### src/rtl/mem_port_arbiter.sv
// mem_port_arbiter: shares one single-port synchronous memory between
// instruction fetch and data access, data first with bounded fetch starvation.
module mem_port_arbiter #(
  parameter int ADDR_WIDTH = 14,
  parameter int MAX_STREAK = 4
) (
  input  logic                  clock,
  input  logic                  reset,
  input  logic                  if_req_i,
  input  logic [ADDR_WIDTH-1:0] if_addr_i,
  output logic                  if_gnt_o,
  output logic                  if_rvalid_o,
  output logic [31:0]           if_rdata_o,
  input  logic                  d_req_i,
  input  logic [3:0]            d_we_i,
  input  logic [ADDR_WIDTH-1:0] d_addr_i,
  input  logic [31:0]           d_wdata_i,
  output logic                  d_gnt_o,
  output logic                  d_rvalid_o,
  output logic [31:0]           d_rdata_o,
  output logic [ADDR_WIDTH-1:0] mem_addr_o,
  output logic [3:0]            mem_wr_o,
  output logic [31:0]           mem_wdata_o,
  input  logic [31:0]           mem_rdata_i
);

  localparam int SW = $clog2(MAX_STREAK + 1);
  localparam logic [SW-1:0] SMAX = SW'(MAX_STREAK);

  typedef enum logic [1:0] {
    IDLE  = 2'd0,
    IF_RD = 2'd1,
    D_RD  = 2'd2,
    D_WR  = 2'd3
  } state_t;

  state_t        state_q, state_d;
  logic [SW-1:0] streak_q, streak_d;
  logic          data_win;
  logic          if_gnt, d_gnt;

  // Grant: data wins unless fetch has waited out a full streak.
  always_comb begin
    data_win = d_req_i && !(if_req_i && (streak_q == SMAX));
    d_gnt    = !reset && data_win;
    if_gnt   = !reset && if_req_i && !data_win;
  end

  assign if_gnt_o = if_gnt;
  assign d_gnt_o  = d_gnt;

  // Memory port steering; the idle default points at the fetch address.
  always_comb begin
    mem_addr_o  = if_addr_i;
    mem_wr_o    = 4'b0000;
    mem_wdata_o = d_wdata_i;
    if (reset) begin
      mem_addr_o = '0;
    end else if (d_gnt) begin
      mem_addr_o = d_addr_i;
      mem_wr_o   = d_we_i;
    end
  end

  // Streak of data grants taken while fetch was kept waiting.
  always_comb begin
    streak_d = streak_q;
    if (!if_req_i || if_gnt) begin
      streak_d = '0;
    end else if (d_gnt && (streak_q != SMAX)) begin
      streak_d = streak_q + 1'b1;
    end
  end

  // Owner of the access issued this cycle, used to route next cycle's data.
  always_comb begin
    state_d = IDLE;
    unique case (1'b1)
      if_gnt:                state_d = IF_RD;
      d_gnt && ~|d_we_i:     state_d = D_RD;
      d_gnt && |d_we_i:      state_d = D_WR;
      default:               state_d = IDLE;
    endcase
  end

  // State and streak registers.
  always_ff @(posedge clock or posedge reset) begin
    if (reset) begin
      state_q  <= IDLE;
      streak_q <= '0;
    end else begin
      state_q  <= state_d;
      streak_q <= streak_d;
    end
  end

  // Read data return, zeroed on the interface that does not own it.
  always_comb begin
    if_rvalid_o = (state_q == IF_RD);
    d_rvalid_o  = (state_q == D_RD);
    if_rdata_o  = if_rvalid_o ? mem_rdata_i : 32'h0;
    d_rdata_o   = d_rvalid_o ? mem_rdata_i : 32'h0;
  end

endmodule

### config.mk
export PLATFORM = ihp-sg13g2
export DESIGN_NAME = mem_port_arbiter
export DESIGN_NICKNAME = d
export VERILOG_FILES = /design/src/rtl/mem_port_arbiter.sv
export SDC_FILE = /design/constraint.sdc
export NUM_CORES = 1
export LEC_CHECK = 0
export BUFFER_PORTS_ARGS = -buffer_cell sg13g2_buf_2
export CAP_MARGIN = 20
export CELL_PAD_IN_SITES_DETAIL_PLACEMENT = 1
export CELL_PAD_IN_SITES_GLOBAL_PLACEMENT = 1
export CORE_AREA = 22 22 130 133
export CTS_BUF_LIST = sg13g2_buf_8
export CTS_CLUSTER_DIAMETER = 50
export CTS_CLUSTER_SIZE = 8
export DETAILED_ROUTE_END_ITERATION = 10
export DIE_AREA = 0 0 152 155
export PLACE_DENSITY = 0.87
export SLEW_MARGIN = 20
export SYNTH_ARGS = -nofsm -noshare
export SYNTH_HDL_FRONTEND = slang
export SYNTH_SLANG_ARGS = --single-unit
### constraint.sdc
create_clock -name clock -period 0.9 [get_ports clock]
set_input_delay 0.09 -clock clock [delete_from_list [all_inputs] [get_ports clock]]
set_output_delay 0.09 -clock clock [all_outputs]
set_load 0.03 [all_outputs]
==> results_dict.tcl, run 1 <==
set metrics [dict create \
    synthesis.instances 190 \
    ffs_latches_synth 5 \
    route.detailed.wl_per_inst_um 33.34 \
    worst_hold_path_type "in2out" \
    syn-cell-area_sq_um 1829 \
    core-area_sq_um 11790 \
    synthDominantAreaCellType "sg13g2_and2_1" \
    tap-cell-count 0 \
    report.power.total_mw 1.553 \
    fmax_mhz 898.1 \
    rsz_0062_raised_after_global_routing "yes" \
    pins_over_their_fanout_limit 0 \
    boundaryPins 218 \
    yosysTopAreaCellShare 0.3472 \
    start_kind "flip-flop" \
    netlist_top_cells_area "sg13g2_and2_1 35%, sg13g2_buf_1 15%, sg13g2_dfrbpq_1 13%, sg13g2_o21ai_1 8.4%, sg13g2_nand2_1 5.6%" \
    dr_total_vias 1674 \
    clk_transition_reported_paths_ns 0.02 \
    dr_wl_metal3_mm 5.861 \
    cp-end-kind "primary output" \
    topRoutingLayerUsed "Metal4" \
    initial_antenna_violation_count 0 \
    syn-num-nets 290 \
    final_antenna_net_count 0 \
    holdCritStartpoint "d_wdata_i[15]" \
    syn_to_final_growth_pct 148.8 \
    floorplan.initialDensity 0.1552 \
    clock-root-buffer "sg13g2_buf_8" \
    cts_buffers 3 \
    grt-ovfl-total 0 \
    setup_viols_final 29 \
    postLayoutSetupSlackWorst_ns -0.2134 \
    seq_area_frac_synth 0.1339 \
    die_x_um 152 \
    worst_slew_pin_slew_ns 0.1580 \
    chip_height_um 155 \
    metal4_wirelength_um 9 \
    clock-sinks 5 \
    clock_tree.buffer_depth 2 \
    drive_gt1_frac 0.5867 \
    ys.warnings.count 1 \
    worstPathMaxFanout 3 \
    synth.avg_cell_area_sq_um 9.626 \
    die-area_sq_um 23560 \
    failed_checks "negative setup slack" \
    worst_path_arrival_ns 1.02 \
    timing.setup.tns_ns -3.107 \
    io_buffers 153 \
    slew_headroom 0.9370 \
    r2r_cells 11 \
    power.density_cell_area_nw_per_um2 341.3 \
    cts_tree "done" \
    number_of_max_cap_violations 0 \
    insertion_delay_ns 0.12 \
    crit_required_ns 0.81 \
    critical_path.reg2reg.startpoint "streak_q[2]$_DFFE_PP0P_" \
    drt-pass1-iter-count 4 \
    grt_pass1_vias 1774 \
    clock_skew_ns 0.0002685 \
    worst_r2r_endpoint "streak_q[0]$_DFFE_PP0P_" \
    hold_buf_count_cts 0 \
    timing.reg2reg.setup_slack_ns -0.17 \
    post-route-period-util 1.237 \
    routabilityCongestion 0.6439 \
    outcome "finished with violations" \
    post-route-util 0.3861 \
    report.final.slew_viol_count 0 \
    fin_worst_hold_slack_ns 0.1800 \
    pre_cts_slack_ns -0.05759 \
    global_route.usage.total 0.05972 \
    worstSetupPathType "reg2out" \
    detail_route.drc_violations 0 \
    timing.hold.worst_path_depth 0 \
    wl_mm 11.54 \
    final_critical_path_required_period_ns 1.113 \
    vdd_drop_max_mv 6.465 \
    grt_pass1_wl_mm 14.87 \
    timing_hold_violations_final 0 \
    power.static_leakage_nw 486.7 \
    initialDrtViolationCount 70 \
    ctsHtreeMaxLevel 1 \
    largest_net_degree_at_the_start_of_global_routing 9 \
    rows 29 \
    routedLengthmetal2_mm 5.664 \
    num_antenna_cells 0 \
    post-dp-hpwl_mm 8.960 \
    min_delay_worst_endpoint "mem_wdata_o[15]" \
    post_synth_num_cell_types 21 \
    final_net_count 447 \
    post_drt_via_cell_ratio 4.838 \
]
## cell type report
cell class / instances / area, sq um
flip-flops and latches: 5 / 246.8
clock buffers: 3 / 70.76
multi-input cells: 123 / 1159
inverters: 17 / 92.53
repair buffers: 197 / 2976
clock inverters: 1 / 5.443
fillers: 859 / 7236
## routing by layer
| metal | vias up | global-route usage |
|---|---|---|
| Metal2 | 811 | 0.1326 |
| Metal5 | - | 0 |
| Metal1 | 859 | - |
| Metal3 | 4 | 0.1087 |
| Metal4 | 0 | 0 |
## state kept, by name (all words and copies together), names as in the netlist
name      flops
streak_q      3
state_q       2
## power by group
group | switching (mW) | internal [mW]
sequential | 0.00323 | 0.311
clock | 0.0805 | 0.247
combinational | 0.420 | 0.490
## critical path: stages, from the launching register on
cell	delay (ns)
sg13g2_dfrbpq_2	0.18
sg13g2_nor2b_2	0.12
sg13g2_a21oi_2	0.08
sg13g2_or2_1	0.14
sg13g2_buf_2	0.10
sg13g2_o21ai_1	0.13
sg13g2_buf_2	0.16
## kinds of logic (layout without fill, tap and decap cells)
group / after synthesis / count (layout) / synth area share
simple gates: 99 / 99 / 0.4861
buf+inv: 62 / 218 / 0.2540
compound gates: 23 / 23 / 0.1180
flops: 5 / 5 / 0.1339
xor+xnor: 1 / 1 / 0.007937
## stage by stage
| step | cell area (sq um) | instances |
|---|---|---|
| global route | 4551 | 346 |
| CTS | 4139 | 343 |
| finish | 4551 | 346 |
| detailed placement | 3148 | 327 |
| global placement | 3148 | 327 |
| floorplan | 1831 | 190 |
## worst max-delay path by stage
stage                          end  slack, ns                     from  cells past startpoint
floorplan           mem_addr_o[10]      -0.08  streak_q[0]$_DFFE_PP0P_                      7
global placement    mem_addr_o[10]       0.02                    reset                      8
detailed placement  mem_addr_o[10]      -0.06  streak_q[2]$_DFFE_PP0P_                      6
CTS                 mem_addr_o[10]      -0.17  streak_q[2]$_DFFE_PP0P_                      6
global route        mem_addr_o[10]      -0.27  streak_q[2]$_DFFE_PP0P_                      6
finish              mem_addr_o[10]      -0.21  streak_q[2]$_DFFE_PP0P_                      6
## repair_timing
action,in CTS,in global routing
setup endpoints to repair,84,84
pin swaps,44,19
endpoints found under the hold margin,0,0
resized for setup,116,63
setup buffers,12,3
## cells in the final DEF, fill, tap and decap left out, types with 2 or more instances in the layout
cell type / n
sg13g2_and2_2: 13
sg13g2_buf_8: 86
sg13g2_o21ai_1: 17
sg13g2_buf_4: 3
sg13g2_nand2_1: 13
sg13g2_a22oi_1: 2
sg13g2_inv_1: 18
sg13g2_dfrbpq_1: 4
sg13g2_a21oi_1: 2
sg13g2_buf_1: 18
sg13g2_nand2b_1: 3
sg13g2_buf_2: 93
sg13g2_and2_1: 57
sg13g2_nor2b_2: 4
sg13g2_nor2b_1: 3
## Yosys cell counts
cell,instances
sg13g2_o21ai_1,17
sg13g2_nor2b_1,5
sg13g2_inv_1,17
sg13g2_a21oi_1,3
sg13g2_nor2_1,1
sg13g2_nor2b_2,2
sg13g2_a22oi_1,2
sg13g2_and3_1,1
sg13g2_nand2b_1,3
sg13g2_nand2_1,14
sg13g2_buf_4,1
sg13g2_buf_8,2
sg13g2_and2_1,70
sg13g2_or4_1,1
sg13g2_buf_2,3
sg13g2_dfrbpq_1,5
sg13g2_nand4_1,1
sg13g2_or2_1,1
sg13g2_a21o_1,1
sg13g2_xor2_1,1
sg13g2_buf_1,39
(Power assumes the default switching activity.)
==> run 2, diff against run 1 <==
Settings changed: ABC_AREA set to 1, CORE_AREA 22 22 130 133 to 22 22 133 136, DIE_AREA 0 0 152 155 to 0 0 155 158, PLACE_DENSITY 0.87 to 0.77.
Clock period 0.9 ns to 1.2 ns, I/O delays scaled along.
==> results_dict.tcl, run 2 <==
set metrics [dict create \
    number_of_max_cap_violations 0 \
    wl_mm 9.962 \
    filler_cell_count 1044 \
    worstPathMaxFanout 6 \
    timing.hold.worst_path_depth 3 \
    boundaryPins 218 \
    clock_tree.buffer_depth 2 \
    power_internal_mw 0.5958 \
    synth.avg_cell_area_sq_um 8.564 \
    route.detailed.wl_per_inst_um 27.52 \
    comb_power_share 0.487 \
    global_route.usage.total 0.05312 \
    topRoutingLayerUsed "Metal4" \
    final_critical_path_required_period_ns 1.088 \
    detail_route.drc_violations 0 \
    most_used_cells_in_the_layout_excluding_fill_and_tap_cells "153 x sg13g2_buf_2, 67 x sg13g2_nor2_1, 39 x sg13g2_inv_1" \
    top_regs "streak_q x3, state_q x2" \
    post-route-util 0.2650 \
    cts_tree "done" \
    final_antenna_net_count 0 \
    clock-root-buffer "sg13g2_buf_8" \
    routedLengthmetal2_mm 4.612 \
    rows 29 \
    critical_path.reg2reg.startpoint "streak_q[0]$_DFFE_PP0P_" \
    start_kind "flip-flop" \
    post-dp-hpwl_mm 9.013 \
    p_sw_frac 0.3696 \
    largest_reg_flops 3 \
    outcome "finished, final reports clean" \
    metal4_wirelength_um 24 \
    clk_transition_reported_paths_ns 0.02 \
    yosysMostFrequentCell "sg13g2_nor2_1" \
    timing.setup.tns_ns 0 \
    worst_r2r_endpoint "state_q[0]$_DFF_PP0_" \
    timing_hold_violations_final 0 \
    post_synth_num_cell_types 15 \
    ys_dominant_reg_cell "sg13g2_dfrbpq_1" \
    drt-pass1-iter-count 4 \
    cp-end-kind "primary output" \
    multiInputGateArea_sq_um 1109 \
    ffs_latches_synth 5 \
    yosysTopAreaCellShare 0.2524 \
    ys.warnings.count 1 \
    worst_slew_pin_slew_ns 0.1789 \
    report.final.slew_viol_count 0 \
    power.static_leakage_nw 529.9 \
    cts_setup_buffers 0 \
    die_x_um 155 \
    core-area_sq_um 12150 \
    drive_gt1_frac 0.4475 \
    grt-ovfl-total 0 \
    gates_resized_cts_repair 0 \
    dpl_cell_area_sq_um 3144 \
    initialDrtViolationCount 60 \
    p_sw_mw 0.3496 \
    register_share_of_total_power 0.254 \
    floorplan.initialDensity 0.1585 \
    min_delay_worst_endpoint "streak_q[1]$_DFFE_PP0P_" \
    synthesis.instances 225 \
    grt_pass1_vias 1890 \
    largest-register "streak_q" \
    rsz_0062_raised_after_global_routing "no" \
    pins_over_their_fanout_limit 0 \
    clock_skew_ns 0.001076 \
    ctsHtreeMaxLevel 1 \
    synthDominantAreaCellType "sg13g2_nor2_1" \
    routabilityCongestion 0.6213 \
    setup_viols_final 0 \
    worst_hold_path_type "in2reg" \
    vdd_drop_max_mv 8.005 \
    final_net_count 463 \
    netlist_top_cells_area "sg13g2_nor2_1 25%, sg13g2_buf_1 15%, sg13g2_dfrbpq_1 13%, sg13g2_inv_1 11%, sg13g2_nand4_1 8.5%" \
    post_drt_via_cell_ratio 4.732 \
    initial_antenna_violation_count 0 \
    storage_cell_area_sq_um 244.9 \
    worstSetupPathType "reg2out" \
    most_common_library_cell_in_the_layout_ignoring_fill_and_taps "sg13g2_buf_2" \
    grt_pass1_wl_mm 14.06 \
    dr_wl_metal3_mm 5.325 \
    syn-cell-area_sq_um 1927 \
    dr_total_vias 1713 \
    syn-num-nets 325 \
    tap-cell-count 0 \
    io_buffers 153 \
    power.density_cell_area_nw_per_um2 293.7 \
    hold_buf_count_cts 0 \
    worst_path_arrival_ns 0.97 \
    fmax_mhz 919.5 \
    launching_instance_or_port_of_the_critical_path "streak_q[0]$_DFFE_PP0P_" \
    design_area_sq_um 3221 \
    insertion_delay_ns 0.12 \
    crit_required_ns 1.08 \
    slew_headroom 0.9286 \
    seq_area_frac_synth 0.1271 \
    timing.reg2reg.setup_slack_ns 0.41 \
    clock-sinks 5 \
    num_antenna_cells 0 \
    holdCritStartpoint "if_req_i" \
    r2r_cells 5 \
    largest_net_degree_at_the_start_of_global_routing 9 \
    power.clock.fraction 0.259 \
    chip_height_um 158 \
    syn_to_final_growth_pct 67.14 \
    synth_top_cells_by_count "67 x sg13g2_nor2_1, 39 x sg13g2_buf_1, 38 x sg13g2_inv_1" \
    die-area_sq_um 24490 \
    post-route-period-util 0.9063 \
    cts_buffers 3 \
]
==> run 2: cell count changes after synthesis, moves of 14 or more <==
cell and delta:
sg13g2_and2_1 -70, sg13g2_nand4_1 +14, sg13g2_o21ai_1 -17, sg13g2_nand3_1 +16
sg13g2_nor2_1 +66, sg13g2_inv_1 +21
==> run 2: cell type report <==
class	count	share of cell area
timing repair buffer	178	0.4873
sequential	5	0.07606
inverter	40	0.06873
clock inverter	1	0.001690
multi-input combinational	135	0.3442
clock buffer	3	0.02197
==> run 2: worst max-delay path by stage <==
stage,slack (ns),to
final,0.11,mem_addr_o[2]
after global routing,0.01,mem_addr_o[9]
after CTS,0.09,mem_addr_o[11]
after detailed placement,0.20,mem_addr_o[6]
after global placement,0.24,mem_addr_o[12]
after floorplan,0.18,d_rdata_o[0]
==> run 2: cells by family (layout without fill, tap and decap cells) <==
logic type | Yosys count | after routing | synth area share
buffers and inverters | 85 | 222 | 0.2976
DFF | 5 | 5 | 0.1271
xor gates and xnor gates | 2 | 2 | 0.01507
AOI/OAI and AO/OA | 1 | 1 | 0.004708
and+or+nand+nor | 132 | 132 | 0.5556
==> run 2: through the flow <==
stage	hold slack [ns]	cells	setup WS (ns)	total power, mW
floorplan	0.2300	225	0.1797	0.5628
global placement	0.2401	358	0.2435	0.6959
detailed placement	0.2401	358	0.2050	0.7059
CTS	0.2262	362	0.08720	0.9561
global route	0.2404	362	0.01147	0.9956
finish	0.2285	362	0.1124	0.9459
==> run 2: metal layers <==
layer / up-vias / GRT usage
Metal1: 921 / -
Metal2: 784 / 0.1170
Metal3: 8 / 0.09756
Metal4: 0 / 0
Metal5: - / 0
==> run 2: power groups by stage <==
| stage | sequential [mW] | combinational [mW] | clock [mW] |
|---|---|---|---|
| 3_3_place_gp | 0.242 | 0.454 | 0 |
| 3_5_place_dp | 0.242 | 0.464 | 0 |
| 2_1_floorplan | 0.241 | 0.322 | 0 |
| 4_1_cts | 0.241 | 0.466 | 0.249 |
| 6_report | 0.240 | 0.461 | 0.245 |
| 5_1_grt | 0.241 | 0.498 | 0.256 |
==> run 2: critical path, stage by stage (launching register included) <==
cell	delay [ns]
sg13g2_dfrbpq_1	0.21
sg13g2_nor2_2	0.08
sg13g2_nand2_2	0.08
sg13g2_nand2_2	0.08
sg13g2_buf_1	0.14
sg13g2_nand3_1	0.09
sg13g2_nand2_1	0.05
sg13g2_buf_2	0.12
==> run 3, diff against run 2 <==
Settings changed: CELL_PAD_IN_SITES_DETAIL_PLACEMENT 1 to 0, CELL_PAD_IN_SITES_GLOBAL_PLACEMENT 1 to 2, CORE_AREA 22 22 133 136 to 22 22 156 159, DIE_AREA 0 0 155 158 to 0 0 178 181.
==> results_dict.tcl, run 3 (synthesis gave the netlist of run 2 again) <==
set metrics [dict create \
    metal4_wirelength_um 46 \
    rsz_0062_raised_after_global_routing "no" \
    num_antenna_cells 0 \
    crit_required_ns 1.08 \
    boundaryPins 218 \
    post-route-period-util 0.8903 \
    vdd_drop_max_mv 1.135 \
    largest_delay_share_family_worst_path "simple AND/OR/NAND/NOR gates" \
    worst_hold_path_type "in2reg" \
    power.static_leakage_nw 950.8 \
    maximum_single_stage_delay_on_the_critical_path_ns 0.21 \
    routedLengthmetal2_mm 3.995 \
    die-area_sq_um 32220 \
    setup_viols_final 0 \
    largest_reg_flops 3 \
    clock_skew_ns 0.001324 \
    tap-cell-count 0 \
    final_net_count 461 \
    timing_hold_violations_final 0 \
    largest_net_degree_at_the_start_of_global_routing 9 \
    dr_total_vias 1689 \
    post-dp-hpwl_mm 8.614 \
    start_kind "flip-flop" \
    timing.hold.worst_path_depth 3 \
    detail_route.drc_violations 0 \
    worstPathMaxFanout 8 \
    io_buffers 153 \
    outcome "finished, final reports clean" \
    clock_tree.buffer_depth 2 \
    timing.setup.tns_ns 0 \
    initial_antenna_violation_count 0 \
    cts_buffers 3 \
    clock-sinks 5 \
    ctsHtreeMaxLevel 1 \
    worstSetupPathType "reg2out" \
    slew_headroom 0.9184 \
    floorplan.initialDensity 0.1057 \
    worst_path_arrival_ns 0.95 \
    fmax_mhz 936.1 \
    cp-end-kind "primary output" \
    final_antenna_net_count 0 \
    drive_gt1_frac 0.4583 \
    report.final.slew_viol_count 0 \
    holdCritStartpoint "reset" \
    clock-root-buffer "sg13g2_buf_8" \
    timing.reg2reg.setup_slack_ns 0.40 \
    grt-ovfl-total 0 \
    most_used_cells_in_the_layout_excluding_fill_and_tap_cells "155 x sg13g2_buf_2, 67 x sg13g2_nor2_1, 39 x sg13g2_inv_1" \
    drt-pass1-iter-count 4 \
    top_regs "streak_q x3, state_q x2" \
    critical_path.reg2reg.startpoint "streak_q[0]$_DFFE_PP0P_" \
    core-area_sq_um 18220 \
    launching_instance_or_port_of_the_critical_path "streak_q[0]$_DFFE_PP0P_" \
    final_critical_path_required_period_ns 1.068 \
    crit_chain "nor2_2 -> nand2_2 -> nand2_2 -> buf_2 -> nand3_1 -> nand2_1 -> buf_2" \
    crit_path_buf_inv_count 2 \
    syn_to_final_growth_pct 66.76 \
    global_route.usage.total 0.03648 \
    route.detailed.wl_per_inst_um 26.55 \
    cts_setup_buffers 0 \
    cp_slowest_cell "sg13g2_dfrbpq_1" \
    cts_tree "done" \
    most_common_library_cell_in_the_layout_ignoring_fill_and_taps "sg13g2_buf_2" \
    chip_height_um 181 \
    post_drt_via_cell_ratio 4.692 \
    routabilityCongestion 0.6007 \
    initialDrtViolationCount 40 \
    fin_worst_hold_slack_ns 0.2289 \
    worst_slew_pin_slew_ns 0.2047 \
    largest-register "streak_q" \
    wl_mm 9.558 \
    post-route-util 0.1763 \
    grt_pass1_wl_mm 12.85 \
    number_of_max_cap_violations 0 \
    instance_count_on_the_critical_path 7 \
    die_x_um 178 \
    dr_wl_metal3_mm 5.488 \
    grt_pass1_vias 1708 \
    pins_over_their_fanout_limit 0 \
    insertion_delay_ns 0.12 \
    r2r_cells 5 \
    power.density_cell_area_nw_per_um2 292.9 \
    clk_transition_reported_paths_ns 0.02 \
    rows 36 \
]
## run 3: cell types whose count changed in the layout (fill, tap and decap cells not counted)
| cell | before | now |
|---|---|---|
| sg13g2_buf_1 | 25 | 21 |
| sg13g2_buf_2 | 153 | 155 |
| sg13g2_nand2_1 | 22 | 21 |
| sg13g2_nand2_2 | 3 | 4 |
## run 3: power breakdown
group	internal, mW	switching, mW
sequential	0.236	0.00447
combinational	0.174	0.283
clock	0.185	0.0568
## run 3: tightest hold or removal path, stage by stage
cell	delay, ns
sg13g2_buf_2	0.07
sg13g2_xnor2_1	0.06
sg13g2_nor2b_1	0.07
## run 3: per-layer routing
| layer | GRT usage | vias up | part of all wire |
|---|---|---|---|
| Metal1 | - | 913 | - |
| Metal2 | 0.07286 | 753 | 0.42 |
| Metal3 | 0.07254 | 19 | 0.57 |
| Metal4 | 0 | 4 | 0.0048 |
| Metal5 | 0 | - | 0.0029 |
## run 3: final cells by class
cell class / count / area, sq um
timing repair buffer: 176 / 1559
multi-input combinational: 135 / 1112
clock buffer: 3 / 70.76
inverter: 40 / 221.4
fill: 1368 / 15010
sequential: 5 / 244.9
clock inverter: 1 / 5.443
## run 3: stage by stage
step	instances	total power, mW	setup WS, ns	area [sq um]
2_1_floorplan	225	0.5628	0.1797	1927
3_3_place_gp	356	0.7023	0.2051	3132
3_5_place_dp	356	0.7035	0.1862	3132
4_1_cts	360	0.9485	0.05013	3208
5_1_grt	360	0.9868	0.005013	3213
6_report	360	0.9410	0.1317	3213
## run 3: path summary, 6_finish.rpt
path	endpoint
worst max-delay path	mem_addr_o[4]
worst min-delay path	streak_q[0]$_DFFE_PP0P_
worst max register to register	state_q[0]$_DFF_PP0_
worst min register to register	streak_q[2]$_DFFE_PP0P_
max in group asynchronous	state_q[1]$_DFF_PP0_
min in group asynchronous	streak_q[0]$_DFFE_PP0P_
## run 3: what timing repair did
item	CTS	global route
setup endpoints to repair	0	9
gates resized for setup	0	2
hold buffers	0	0
